==> config.mk <==
export PLATFORM = ihp-sg13g2
export DESIGN_NAME = comb_sweep_controller
export DESIGN_NICKNAME = d
export VERILOG_FILES = /design/src/rtl/comb_sweep_controller.sv
export SDC_FILE = /design/constraint.sdc
export NUM_CORES = 1
export LEC_CHECK = 0
export BUFFER_PORTS_ARGS = -buffer_cell sg13g2_buf_2
export CAP_MARGIN = 20
export CORE_ASPECT_RATIO = 0.75
export CORE_MARGIN = 17
export CORE_UTILIZATION = 29
export CTS_BUF_LIST = sg13g2_buf_8
export CTS_CLUSTER_DIAMETER = 40
export DETAILED_ROUTE_END_ITERATION = 7
export PLACE_DENSITY = 0.52
export SLEW_MARGIN = 0
export SYNTH_ARGS = -nofsm -noshare
export SYNTH_HDL_FRONTEND = slang
export SYNTH_SLANG_ARGS = --single-unit
export TNS_END_PERCENT = 30
==> constraint.sdc <==
create_clock -name clk -period 2.2 [get_ports clk]
set_input_delay 0.22 -clock clk [delete_from_list [all_inputs] [get_ports clk]]
set_output_delay 0.22 -clock clk [all_outputs]
set_load 0.01 [all_outputs]
==> src/rtl/comb_sweep_controller.sv <==
// Sweep engine: drives every input vector onto a combinational unit and holds each for SETTLE cycles.
// It assembles the observed truth table and compares it with a latched expected pattern.
// Optional macro SEQ_ABORT_ON_FAIL_EN stops the sweep at the first mismatching sample.
module comb_sweep_controller #(
  parameter int N_IN   = 3,
  parameter int SETTLE = 4
) (
  input  logic                 clk,
  input  logic                 rst_n,
  input  logic                 start,
  input  logic [(1<<N_IN)-1:0] expected,
  output logic [N_IN-1:0]      dut_in,
  input  logic                 dut_y,
  output logic                 busy,
  output logic                 done,
  output logic                 pass,
  output logic [(1<<N_IN)-1:0] truth_table,
  output logic [N_IN:0]        mismatch_cnt,
  output logic [N_IN-1:0]      fail_idx
);

  localparam int NV = 1 << N_IN;
  localparam logic [7:0]      CNT_LAST = 8'(SETTLE - 1);
  localparam logic [N_IN-1:0] IDX_LAST = '1;
  localparam logic [N_IN:0]   ONE      = (N_IN+1)'(1);

  typedef enum logic [1:0] {IDLE, RUN, DONE} state_t;

  state_t          state, state_nx;
  logic [N_IN-1:0] idx, idx_nx;
  logic [7:0]      cnt, cnt_nx;
  logic [NV-1:0]   exp_lat, exp_nx;
  logic [NV-1:0]   table_nx;
  logic            pass_nx;
  logic [N_IN:0]   mism_nx;
  logic [N_IN-1:0] fail_nx;
  logic [NV-1:0]   diff;
  logic [N_IN:0]   pop;
  logic [N_IN-1:0] low;
  logic            found;

  always_ff @(posedge clk) begin
    if (!rst_n) begin
      state        <= IDLE;
      idx          <= '0;
      cnt          <= '0;
      exp_lat      <= '0;
      truth_table  <= '0;
      pass         <= 1'b0;
      mismatch_cnt <= '0;
      fail_idx     <= '0;
    end else begin
      state        <= state_nx;
      idx          <= idx_nx;
      cnt          <= cnt_nx;
      exp_lat      <= exp_nx;
      truth_table  <= table_nx;
      pass         <= pass_nx;
      mismatch_cnt <= mism_nx;
      fail_idx     <= fail_nx;
    end
  end

  always_comb begin
    state_nx = state;
    idx_nx   = idx;
    cnt_nx   = cnt;
    exp_nx   = exp_lat;
    table_nx = truth_table;
    pass_nx  = pass;
    mism_nx  = mismatch_cnt;
    fail_nx  = fail_idx;
    diff     = '0;
    pop      = '0;
    low      = '0;
    found    = 1'b0;
    case (state)
      IDLE: begin
        if (start) begin
          state_nx = RUN;
          exp_nx   = expected;
          table_nx = '0;
          idx_nx   = '0;
          cnt_nx   = '0;
          pass_nx  = 1'b0;
          mism_nx  = '0;
          fail_nx  = '0;
        end
      end
      RUN: begin
        if (cnt == CNT_LAST) begin
          table_nx[idx] = dut_y;
`ifdef SEQ_ABORT_ON_FAIL_EN
          if (dut_y != exp_lat[idx]) begin
            state_nx = DONE;
            pass_nx  = 1'b0;
            mism_nx  = ONE;
            fail_nx  = idx;
          end else
`endif
          if (idx == IDX_LAST) begin
            // results use table_nx so the sample taken on this edge is included
            state_nx = DONE;
            diff     = table_nx ^ exp_lat;
            for (int unsigned i = 0; i < NV; i++) begin
              if (diff[i]) begin
                pop = pop + ONE;
                if (!found) begin
                  found = 1'b1;
                  low   = N_IN'(i);
                end
              end
            end
            pass_nx = (pop == '0);
            mism_nx = pop;
            fail_nx = low;
          end else begin
            idx_nx = idx + 1'b1;
            cnt_nx = '0;
          end
        end else begin
          cnt_nx = cnt + 1'b1;
        end
      end
      DONE:    state_nx = IDLE;
      default: state_nx = IDLE;
    endcase
  end

  assign dut_in = (state == RUN) ? idx : '0;
  assign busy   = (state != IDLE);
  assign done   = (state == DONE);

endmodule
==> results of run 1 <==
final timing paths:
path / end / slack [ns]
hold reg to reg: fail_idx[1] / 0.28
setup / recovery: mismatch_cnt[1] / 0.16
hold / removal: exp_lat[5] / 0.25
setup reg to reg: mismatch_cnt[1] / 0.16
timing repair:
item,4_1_cts,5_1_grt
hold buffers,0,0
setup buffers,0,2
resized for setup,0,2
setup endpoints to repair,0,3
synthesized netlist by cell type:
master	n	area, um2
xnor2_1	16	232
tiehi	1	7.26
nand2b_1	13	118
mux2_1	13	236
and4_1	5	72.6
buf_2	6	54.4
nor4_1	9	98.0
or4_1	2	29.0
or2_1	4	36.3
or3_1	3	38.1
o21ai_1	23	209
a21o_1	6	76.2
and3_1	2	25.4
a21oi_1	11	99.8
and4_2	1	16.3
nand2b_2	1	14.5
dfrbpq_1	37	1810
buf_8	4	94.3
nor2_1	25	181
nand3_1	13	118
xor2_1	6	87.1
a221oi_1	3	43.5
nor3_1	10	90.7
nand4_1	7	76.2
mux2_2	2	39.9
nor2b_1	17	154
and2_1	20	181
nor3_2	1	16.3
a22oi_1	15	163
inv_1	9	49.0
nand3b_1	2	25.4
buf_1	8	58.1
nand2_1	25	181
buf_4	1	14.5
worst register-to-register path, stage delays in order (launching register included):
cell and delay (ns):
dfrbpq_1 0.26, buf_1 0.16, nor2b_1 0.16, a22oi_1 0.12, or3_1 0.27, buf_1 0.14
nor4_1 0.17, a22oi_1 0.09, and4_1 0.11, and3_1 0.14, and4_1 0.11, or4_1 0.19
cell usage in the layout (no fill, tap or decap), types with 3 or more instances in the layout:
| master | n |
|---|---|
| a21o_1 | 6 |
| a21oi_1 | 11 |
| a221oi_1 | 3 |
| a22oi_1 | 15 |
| and2_1 | 20 |
| and4_1 | 4 |
| buf_1 | 21 |
| buf_2 | 34 |
| buf_8 | 9 |
| dfrbpq_1 | 37 |
| inv_1 | 12 |
| mux2_1 | 13 |
| nand2_1 | 25 |
| nand2b_1 | 13 |
| nand3_1 | 13 |
| nand4_1 | 7 |
| nor2_1 | 25 |
| nor2b_1 | 17 |
| nor3_1 | 9 |
| nor4_1 | 9 |
| o21ai_1 | 23 |
| or2_1 | 4 |
| or3_1 | 3 |
| tiehi | 37 |
| xnor2_1 | 16 |
| xor2_1 | 6 |
metrics by stage:
step	instance area, um2	total power [mW]
after detailed placement	5240	1.15
after global placement	5240	1.15
after floorplan	5010	1.11
after CTS	5470	1.67
final	5500	1.65
after global routing	5500	1.72
layout make-up:
| class | instances | area [um2] | share of cell area |
|---|---|---|---|
| Inverter | 9 | 49.0 | 0.00890 |
| Multi-Input combinational cell | 255 | 2670 | 0.485 |
| Tie cell | 37 | 269 | 0.0488 |
| Clock inverter | 3 | 16.3 | 0.00297 |
| Clock buffer | 9 | 212 | 0.0386 |
| Timing Repair Buffer | 56 | 475 | 0.0864 |
| Sequential cell | 37 | 1810 | 0.329 |
power groups by stage:
stage	registers, mW	clock network (mW)	logic [mW]
after floorplan	0.942	0	0.168
after global placement	0.945	0	0.206
after detailed placement	0.945	0	0.204
after CTS	0.937	0.525	0.206
after global routing	0.938	0.554	0.232
final	0.937	0.507	0.211
sequential cells by signal (all words and copies together) (netlist names):
name / cells
cnt: 8
exp_lat: 8
truth_table: 8
mismatch_cnt: 4
fail_idx: 3
idx: 3
state: 2
pass: 1
routing by layer:
| layer | up-vias | global-route usage | wire, um |
|---|---|---|---|
| Metal5 | - | 0 | 0 |
| Metal4 | 0 | 0.000170 | 187 |
| Metal3 | 46 | 0.0874 | 4520 |
| Metal2 | 1104 | 0.121 | 4960 |
| Metal1 | 1285 | - | - |
logic make-up (layout without fill, tap and decap cells):
| group | Yosys count | after routing | synth area share |
|---|---|---|---|
| compound gates | 58 | 58 | 0.124 |
| xor+xnor | 22 | 22 | 0.0672 |
| buf+inv | 28 | 77 | 0.0569 |
| flops | 37 | 37 | 0.382 |
| mux | 15 | 15 | 0.0581 |
| other cells | 1 | 37 | 0.00153 |
| simple gates | 160 | 160 | 0.310 |
==> impl_metrics.env, run 1 <==
export IMPL_required_ns=2.26
export IMPL_criticalPathCategory="reg2reg"
export IMPL_firstDrtPassIters=4
export IMPL_period_needed_ns=2.04
export IMPL_cp_top_family="simple AND/OR/NAND/NOR gates"
export IMPL_antenna_cells=0
export IMPL_timing_max_slew_rel_slack=0.844
export IMPL_first_iter_violations=214
export IMPL_critical_path_slowest_cell="or3_1"
export IMPL_cts_made_buffers=9
export IMPL_finalCritPeriodShare=0.929
export IMPL_clock_tree_htree_level_count=3
export IMPL_cts_sinks=37
export IMPL_clk_path_buf_depth=2
export IMPL_io_buffers=32
export IMPL_insertion_delay_ns=0.18
export IMPL_synth_seq_cells=37
export IMPL_vias_in_the_first_global_route=2423
export IMPL_syn_mean_instance_area_um2=14.8
export IMPL_internal_power_mw=1.32
export IMPL_route_final_wire_length_mm=9.66
export IMPL_swShare=0.200
export IMPL_net_switching_power_mw=0.331
export IMPL_path_max_fanout=8
export IMPL_drt_wirelength_per_cell_um=23.8
export IMPL_yosysUniqueCellTypes=34
export IMPL_worst_setup_path_startpoint="idx[2]"
export IMPL_power_density_mw_per_mm2=301
export IMPL_critical_path_reg2reg_startpoint="idx[2]"
export IMPL_drc=0
export IMPL_layout_area_overhead_vs_synth_pct=15.9
export IMPL_timing_critical_path_depth=11
export IMPL_synth_yosys_seq_area_share=0.382
export IMPL_synth_warning_count=1
export IMPL_ff2ff_path_depth=11
export IMPL_final_core_util=0.353
export IMPL_cts_tree="built"
export IMPL_power_frac_comb=0.127
export IMPL_final_setup_skew_ns=0.00372
export IMPL_element_type_at_the_critical_path_start="flop"
export IMPL_initial_standard_cell_utilization_of_the_core=0.305
export IMPL_critical_path_arrival_ns=2.10
export IMPL_max_stage_delay_ns=0.27
export IMPL_holdCritStartpoint="rst_n"
export IMPL_finalHoldViolCount=0
export IMPL_power_share_of_the_sequential_group=0.566
export IMPL_row_count=28
export IMPL_total_number_of_nets_in_the_final_design=417
export IMPL_floorplan_die_area_mm2=0.0263
export IMPL_drv_max_cap_violation_count=0
export IMPL_max_clock_freq_mhz=490
export IMPL_via_per_inst=6.00
export IMPL_buffer_cell_driving_the_clock_tree_root="buf_8"
export IMPL_place_congestion=0.467
export IMPL_max_slew_worst_pin_slew_ns=0.390
export IMPL_clk_transition_reported_paths_ns=0.03
export IMPL_place_worst_setup_slack_ns=0.175
export IMPL_final_cell_count_no_fill=406
export IMPL_core_area_mm2=0.0156
export IMPL_combined_global_route_utilization_of_all_metal_layers=0.0512
export IMPL_slew_viol_final=0
export IMPL_endpoint_kind="flop"
export IMPL_route_vias_total=2435
export IMPL_nFillCells=1049
export IMPL_detailedPlacementHpwl_mm=7.60
export IMPL_num_io_pins=33
export IMPL_grt_start_max_net_pins=9
export IMPL_drv_fanout=0
export IMPL_final_layout_size_suffix_gt1_frac=0.126
export IMPL_status="finished, final reports clean"
export IMPL_synth_cells=321
export IMPL_power_static_leakage_nw=649
export IMPL_final_setup_tns_ns=0
export IMPL_clock_power_share=0.306
export IMPL_worstPathCellList="buf_1 -> nor2b_1 -> a22oi_1 -> or3_1 -> buf_1 -> nor4_1 -> a22oi_1 -> and4_1 -> and3_1 -> and4_1 -> or4_1"
export IMPL_worstHoldPathType="in2reg"
export IMPL_tapcell_inserted=0
export IMPL_synth_area_mm2=0.00475
export IMPL_die_w_um=182
export IMPL_fp_dieH_um=145
export IMPL_postLayoutSetupSlackWorst_ns=0.157
export IMPL_holdPathStages=2
export IMPL_timing_critical_path_buf_inv=2
export IMPL_grt_remaining_overflow=0
export IMPL_worst_ir_drop_vdd_mv=1.89
export IMPL_grt_antenna_before_repair=0
export IMPL_grt_pass1_wl_mm=15.4
export IMPL_fin_hold_ws_ns=0.247
export IMPL_setup_violations=0
export IMPL_post_place_cells=392
export IMPL_antenna_left=0
export IMPL_grt_setup_unrepaired="true"
Power figures use the tool's default switching activity.
==> run 2, diff against run 1 <==
--- a/config.mk
+++ b/config.mk
@@ -5,6 +5,7 @@
 export SDC_FILE = /design/constraint.sdc
 export NUM_CORES = 1
 export LEC_CHECK = 0
+export ABC_AREA = 1
 export BUFFER_PORTS_ARGS = -buffer_cell sg13g2_buf_2
 export CAP_MARGIN = 20
 export CORE_ASPECT_RATIO = 0.75
@@ -13,7 +14,7 @@
 export CTS_BUF_LIST = sg13g2_buf_8
 export CTS_CLUSTER_DIAMETER = 40
 export DETAILED_ROUTE_END_ITERATION = 7
-export PLACE_DENSITY = 0.52
+export PLACE_DENSITY = 0.53
 export SLEW_MARGIN = 0
 export SYNTH_ARGS = -nofsm -noshare
 export SYNTH_HDL_FRONTEND = slang
==> run 2 against run 1 <==
Net effect:
- register-to-register slack gained 0.06 ns
- clock power shrank 1%
- die area shrank 12%
- hold slack lost 0.039 ns
- first-iteration DRC count fell by 53%
- area after synthesis down 15%
- power grew 6.8%
- global-route usage fell by 0.11 points
- wire length down 16%
==> impl_metrics.env, run 2 <==
export IMPL_status="finished, final reports clean"
export IMPL_insertion_delay_ns=0.18
export IMPL_row_count=26
export IMPL_fp_dieH_um=136
export IMPL_final_layout_size_suffix_gt1_frac=0.162
export IMPL_grt_start_max_net_pins=9
export IMPL_max_clock_freq_mhz=504
export IMPL_layout_area_overhead_vs_synth_pct=19.6
export IMPL_synth_yosys_seq_area_share=0.447
export IMPL_cts_sinks=37
export IMPL_detailedPlacementHpwl_mm=6.50
export IMPL_worst_ir_drop_vdd_mv=2.10
export IMPL_ys_flop_type="dfrbpq_1"
export IMPL_worstPathCellList="nor2_2 -> nand2_1 -> nand2_1 -> nand2_1 -> nand2_1 -> nand2_2 -> inv_1 -> nand2_2 -> nand3_1 -> nand3_1 -> nand2_1 -> nand3_1 -> nand2_1 -> nand2_1 -> nand3_1 -> nand2_2 -> nor2_2 -> nand3_1 -> nand2b_1 -> o21ai_1"
export IMPL_worst_setup_path_startpoint="idx[1]"
export IMPL_grt_antenna_before_repair=0
export IMPL_clk_transition_reported_paths_ns=0.03
export IMPL_grt_pass1_wl_mm=12.9
export IMPL_buffer_cell_driving_the_clock_tree_root="buf_8"
export IMPL_num_io_pins=33
export IMPL_period_needed_ns=1.98
export IMPL_drc=0
export IMPL_antenna_left=0
export IMPL_finalCritPeriodShare=0.901
export IMPL_criticalPathCategory="reg2reg"
export IMPL_final_common_cell="nor2_1"
export IMPL_critical_path_slowest_cell="dfrbpq_2"
export IMPL_setup_violations=0
export IMPL_drv_max_cap_violation_count=0
export IMPL_fin_hold_ws_ns=0.208
export IMPL_timing_max_slew_rel_slack=0.889
export IMPL_final_setup_skew_ns=0.00372
export IMPL_yosys_area_share_simple=0.326
export IMPL_required_ns=2.25
export IMPL_power_density_mw_per_mm2=364
export IMPL_drt_wirelength_per_cell_um=20.9
export IMPL_die_w_um=171
export IMPL_synth_top_cell_by_area="dfrbpq_1"
export IMPL_route_vias_total=2076
export IMPL_yosys_area_top_type_share=0.447
export IMPL_final_core_util=0.363
export IMPL_holdCritStartpoint="expected[6]"
export IMPL_synth_cells=303
export IMPL_power_static_leakage_nw=542
export IMPL_nFillCells=909
export IMPL_most_frequent_cell_after_synthesis="nor2_1"
export IMPL_clock_tree_htree_level_count=3
export IMPL_max_slew_worst_pin_slew_ns=0.278
export IMPL_finalHoldViolCount=0
export IMPL_p_total_mw=1.77
export IMPL_route_final_wire_length_mm=8.14
export IMPL_synth_compound_area_frac=0.123
export IMPL_firstDrtPassIters=4
export IMPL_path_max_fanout=8
export IMPL_grt_setup_unrepaired="true"
export IMPL_yosysUniqueCellTypes=24
export IMPL_cts_made_buffers=9
export IMPL_synthTopCellsByArea="dfrbpq_1 (45%), nor2_1 (8.9%), nand2_1 (7.9%)"
export IMPL_critical_path_arrival_ns=2.03
export IMPL_core_area_mm2=0.0134
export IMPL_max_stage_delay_ns=0.22
export IMPL_antenna_cells=0
export IMPL_endpoint_kind="flop"
export IMPL_critical_path_reg2reg_startpoint="idx[1]"
export IMPL_postLayoutSetupSlackWorst_ns=0.217
export IMPL_first_iter_violations=101
export IMPL_yosys_area_share_xor_xnor=0.0251
export IMPL_floorplan_die_area_mm2=0.0233
export IMPL_drv_fanout=0
export IMPL_largestRegisters="cnt: 8 flops, exp_lat: 8 flops, truth_table: 8 flops"
export IMPL_synth_area_mm2=0.00406
export IMPL_initial_standard_cell_utilization_of_the_core=0.304
export IMPL_rrSetupSlack_ns=0.22
export IMPL_synth_warning_count=1
export IMPL_syn_mean_instance_area_um2=13.4
export IMPL_grt_remaining_overflow=0
export IMPL_element_type_at_the_critical_path_start="flop"
export IMPL_tapcell_inserted=0
export IMPL_worstHoldPathType="in2reg"
export IMPL_clk_path_buf_depth=2
export IMPL_synth_seq_cells=37
export IMPL_slew_viol_final=0
export IMPL_synth_top_cells_by_count="nor2_1 (50), nand2_1 (44), inv_1 (38), dfrbpq_1 (37), nand3_1 (25)"
export IMPL_crit_path_frequent_cell="nand2_1"
export IMPL_place_worst_setup_slack_ns=0.168
export IMPL_combinational_family_with_the_most_area_after_synthesis="simple AND/OR/NAND/NOR gates"
export IMPL_total_number_of_nets_in_the_final_design=400
export IMPL_place_congestion=0.469
export IMPL_vias_in_the_first_global_route=2133
export IMPL_combined_global_route_utilization_of_all_metal_layers=0.0501
export IMPL_via_per_inst=5.34
export IMPL_yosys_mux_area_fraction=0
export IMPL_cts_tree="built"
export IMPL_final_cell_mix="nor2_1 (50), nand2_1 (43), inv_1 (41)"
export IMPL_holdBufCountCts=0
export IMPL_io_buffers=32
==> run 2: cell types whose count changed in the layout (fill, tap and decap cells not counted), sizes merged, moves of 8 or more <==
cell,before,now
mux2,15,0
and2,20,0
nand2b,14,3
a22oi,15,7
nor2,25,54
buf,65,51
nand2,25,53
a21oi,11,23
xnor2,16,7
inv,12,44
nand3,13,25
==> run 2: layout make-up <==
cell class | instances | area [um2] | share of cell area
Multi-Input combinational cell | 220 | 1930 | 0.398
Inverter | 41 | 243 | 0.0501
Clock inverter | 3 | 16.3 | 0.00337
Tie cell | 37 | 269 | 0.0553
Sequential cell | 37 | 1820 | 0.375
Clock buffer | 9 | 212 | 0.0438
Timing Repair Buffer | 42 | 365 | 0.0752
==> run 2: metrics by stage <==
step	instances	cell area, um2	setup TNS (ns)
2_1_floorplan	339	4320	0
3_3_place_gp	375	4600	0
3_5_place_dp	375	4600	0
4_1_cts	387	4830	0
5_1_grt	389	4850	-0.0205
6_report	389	4850	0
==> run 2: logic make-up (layout without fill, tap and decap cells) <==
group,count (synthesis),count (layout)
and+or+nand+nor,161,161
AOI/OAI and AO/OA,52,52
buffers and inverters,45,95
DFF,37,37
xor gates and xnor gates,7,7
other,1,37
==> run 2: metal layers <==
layer	track usage	wire, um
Metal2	0.108	3830
Metal3	0.0937	4270
Metal5	0	0
Metal4	0	48
==> run 2: report_power, final <==
group	total, mW	internal, mW	switching (mW)
Sequential	0.967	0.953	0.0136
Clock	0.502	0.304	0.197
Combinational	0.297	0.101	0.196
==> run 2: worst paths after layout <==
kind | cells past startpoint | end
worst max register to register | 20 | mismatch_cnt[3]
worst max-delay path | 20 | mismatch_cnt[3]
worst min-delay path | 3 | exp_lat[6]
worst min register to register | 2 | mismatch_cnt[2]
==> run 2: critical path, delay by kind of cell, from the launching register on <==
family                 cells  cell delay [ns]
DFF                        1             0.22
and+or+nand+nor           18             1.49
AOI/OAI and AO/OA          1             0.05
buffers and inverters      1             0.08
==> run 2: what timing repair did <==
action	CTS	global route
setup endpoints to repair	0	5
resized for setup	0	5
setup buffers	0	2
==> run 3, diff against run 2 <==
--- a/config.mk
+++ b/config.mk
@@ -14,7 +14,7 @@
 export CTS_BUF_LIST = sg13g2_buf_8
 export CTS_CLUSTER_DIAMETER = 40
 export DETAILED_ROUTE_END_ITERATION = 7
-export PLACE_DENSITY = 0.53
+export GPL_TIMING_DRIVEN = 0
 export SLEW_MARGIN = 0
 export SYNTH_ARGS = -nofsm -noshare
 export SYNTH_HDL_FRONTEND = slang
==> run 3 against run 2 <==
Net effect:
- sequential share of layout area down 1.1 points
- first-iteration DRC count decreased by 0.99%
- sequential power about the same
- critical path depth rose by 2
- count of clock-buffer cells in the layout is the same
- non-clock buffer count is 11 higher
- hold slack improved by 0.0089 ns
- via count up 1.7%
- highest routed layer unchanged
- worst setup slack lost 0.037 ns
- largest cell class unchanged
- clock skew fell by 0.00072 ns
==> impl_metrics.env, run 3 (synthesis gave the netlist of run 2 again) <==
export IMPL_status="finished, final reports clean"
export IMPL_detailedPlacementHpwl_mm=6.54
export IMPL_route_final_wire_length_mm=8.18
export IMPL_num_io_pins=33
export IMPL_net_switching_power_mw=0.402
export IMPL_postLayoutCellArea_mm2=0.00500
export IMPL_endpoint_kind="flop"
export IMPL_vias_in_the_first_global_route=2130
export IMPL_power_density_mw_per_mm2=355
export IMPL_grt_pass1_wl_mm=12.9
export IMPL_wire_length_on_metal3_mm=3.95
export IMPL_die_w_um=171
export IMPL_max_clock_freq_mhz=495
export IMPL_criticalPathCategory="reg2reg"
export IMPL_final_core_util=0.375
export IMPL_via_per_inst=5.28
export IMPL_worstPathCellList="inv_8 -> buf_16 -> buf_4 -> nand3_1 -> nand2_1 -> nand2_1 -> nand2_2 -> inv_1 -> nand2_2 -> nand3_1 -> nand3_1 -> nand2_2 -> nand3_1 -> nand2_1 -> nand2_2 -> nand3_1 -> buf_1 -> nor2b_2 -> nor2_2 -> nor2b_2 -> nand2_1 -> nand2_1"
export IMPL_worstHoldPathType="in2reg"
export IMPL_place_congestion=0.462
export IMPL_critical_path_arrival_ns=2.08
export IMPL_slew_viol_final=0
export IMPL_internal_power_mw=1.37
export IMPL_place_worst_setup_slack_ns=-0.0324
export IMPL_fp_dieH_um=136
export IMPL_holdBufCountCts=0
export IMPL_postLayoutSetupSlackWorst_ns=0.180
export IMPL_metal4_wirelength_um=111
export IMPL_combined_global_route_utilization_of_all_metal_layers=0.0503
export IMPL_grt_start_max_net_pins=9
export IMPL_fin_hold_ws_ns=0.217
export IMPL_first_iter_violations=100
export IMPL_insertion_delay_ns=0.17
export IMPL_finalCritPeriodShare=0.918
export IMPL_drc=0
export IMPL_max_stage_delay_ns=0.21
export IMPL_cts_sinks=37
export IMPL_setup_violations=0
export IMPL_drv_max_cap_violation_count=0
export IMPL_element_type_at_the_critical_path_start="flop"
export IMPL_clk_transition_reported_paths_ns=0.03
export IMPL_drv_fanout=0
export IMPL_grt_antenna_before_repair=0
export IMPL_total_number_of_nets_in_the_final_design=411
export IMPL_clock_power_share=0.276
export IMPL_final_setup_skew_ns=0.00300
export IMPL_clock_tree_htree_level_count=3
export IMPL_drt_wirelength_per_cell_um=20.5
export IMPL_final_layout_size_suffix_gt1_frac=0.180
export IMPL_route_vias_total=2111
export IMPL_period_needed_ns=2.02
export IMPL_cts_tree="built"
export IMPL_power_share_of_the_sequential_group=0.544
export IMPL_max_slew_worst_pin_slew_ns=0.311
export IMPL_final_cell_mix="nor2_1 (49), inv_1 (40), nand2_1 (40)"
export IMPL_rrSetupSlack_ns=0.18
export IMPL_finalHoldViolCount=0
export IMPL_layout_area_overhead_vs_synth_pct=23.3
export IMPL_final_common_cell="nor2_1"
export IMPL_nFillCells=915
export IMPL_row_count=26
export IMPL_antenna_left=0
export IMPL_p_total_mw=1.78
export IMPL_critical_path_slowest_cell="dfrbpq_2"
export IMPL_required_ns=2.26
export IMPL_cts_made_buffers=9
export IMPL_firstDrtPassIters=4
export IMPL_timing_max_slew_rel_slack=0.876
export IMPL_power_frac_comb=0.180
export IMPL_swShare=0.226
export IMPL_grt_remaining_overflow=0
export IMPL_floorplan_die_area_mm2=0.0233
export IMPL_largestRegisters="cnt: 8 flops, exp_lat: 8 flops, truth_table: 8 flops"
export IMPL_io_buffers=32
export IMPL_clk_path_buf_depth=2
export IMPL_tapcell_inserted=0
export IMPL_initial_standard_cell_utilization_of_the_core=0.304
export IMPL_antenna_cells=0
export IMPL_core_area_mm2=0.0134
export IMPL_buffer_cell_driving_the_clock_tree_root="buf_8"
export IMPL_worst_ir_drop_vdd_mv=3.61
export IMPL_metal2_length_mm=4.12
export IMPL_dpl_cell_area_mm2=0.00466
export IMPL_path_max_fanout=8
export IMPL_power_static_leakage_nw=532
## run 3: cell count changes in the layout (fill, tap and decap cells not counted), sizes merged
cell  change
buf      +11
## run 3: worst max-delay path, delay by kind of cell, from the launching register on
family | cells | cell delay (ns)
buffers and inverters | 5 | 0.37
flip-flops | 1 | 0.21
AND/OR/NAND/NOR | 17 | 1.31
## run 3: power groups by stage
| stage | registers (mW) | logic (mW) | clock network [mW] |
|---|---|---|---|
| global route | 0.970 | 0.358 | 0.535 |
| finish | 0.967 | 0.319 | 0.490 |
| floorplan | 0.973 | 0.214 | 0 |
| CTS | 0.967 | 0.294 | 0.506 |
| detailed placement | 0.975 | 0.291 | 0 |
| global placement | 0.974 | 0.281 | 0 |
## run 3: repair_timing
action	CTS	global route
hold endpoints to repair	0	0
setup endpoints to repair	4	5
pin swaps	2	9
gates cloned	0	0
gates resized for setup	0	13
setup buffers	2	8
## run 3: metrics by stage
stage	TNS (ns)	instances
after detailed placement	-0.0864	378
after global placement	0	371
after global routing	-0.0418	400
after CTS	0	392
final	0	400
after floorplan	0	339
## run 3: area by class of cell
type                    instances  area (um2)  share of cell area
plain buffers                   4        67.1              0.0134
clock buffers                   9         212              0.0425
clock inverters                 3        16.3             0.00327
inverters                      41         245              0.0490
multi-input cells             220        1950               0.390
flip-flops and latches         37        1820               0.364
tie cells                      37         269              0.0537
repair buffers                 49         423              0.0845
## run 3: routing by layer
metal	global-route usage	share of wire
Metal5	0	0
Metal4	0	0.014
Metal3	0.0892	0.48
Metal2	0.115	0.50
## run 3: worst paths after layout
kind                         from               to  cells after the start
setup / recovery           idx[2]             pass                     22
hold / removal        expected[6]       exp_lat[6]                      3
setup reg to reg           idx[2]             pass                     22
hold reg to reg   mismatch_cnt[2]  mismatch_cnt[2]                      2
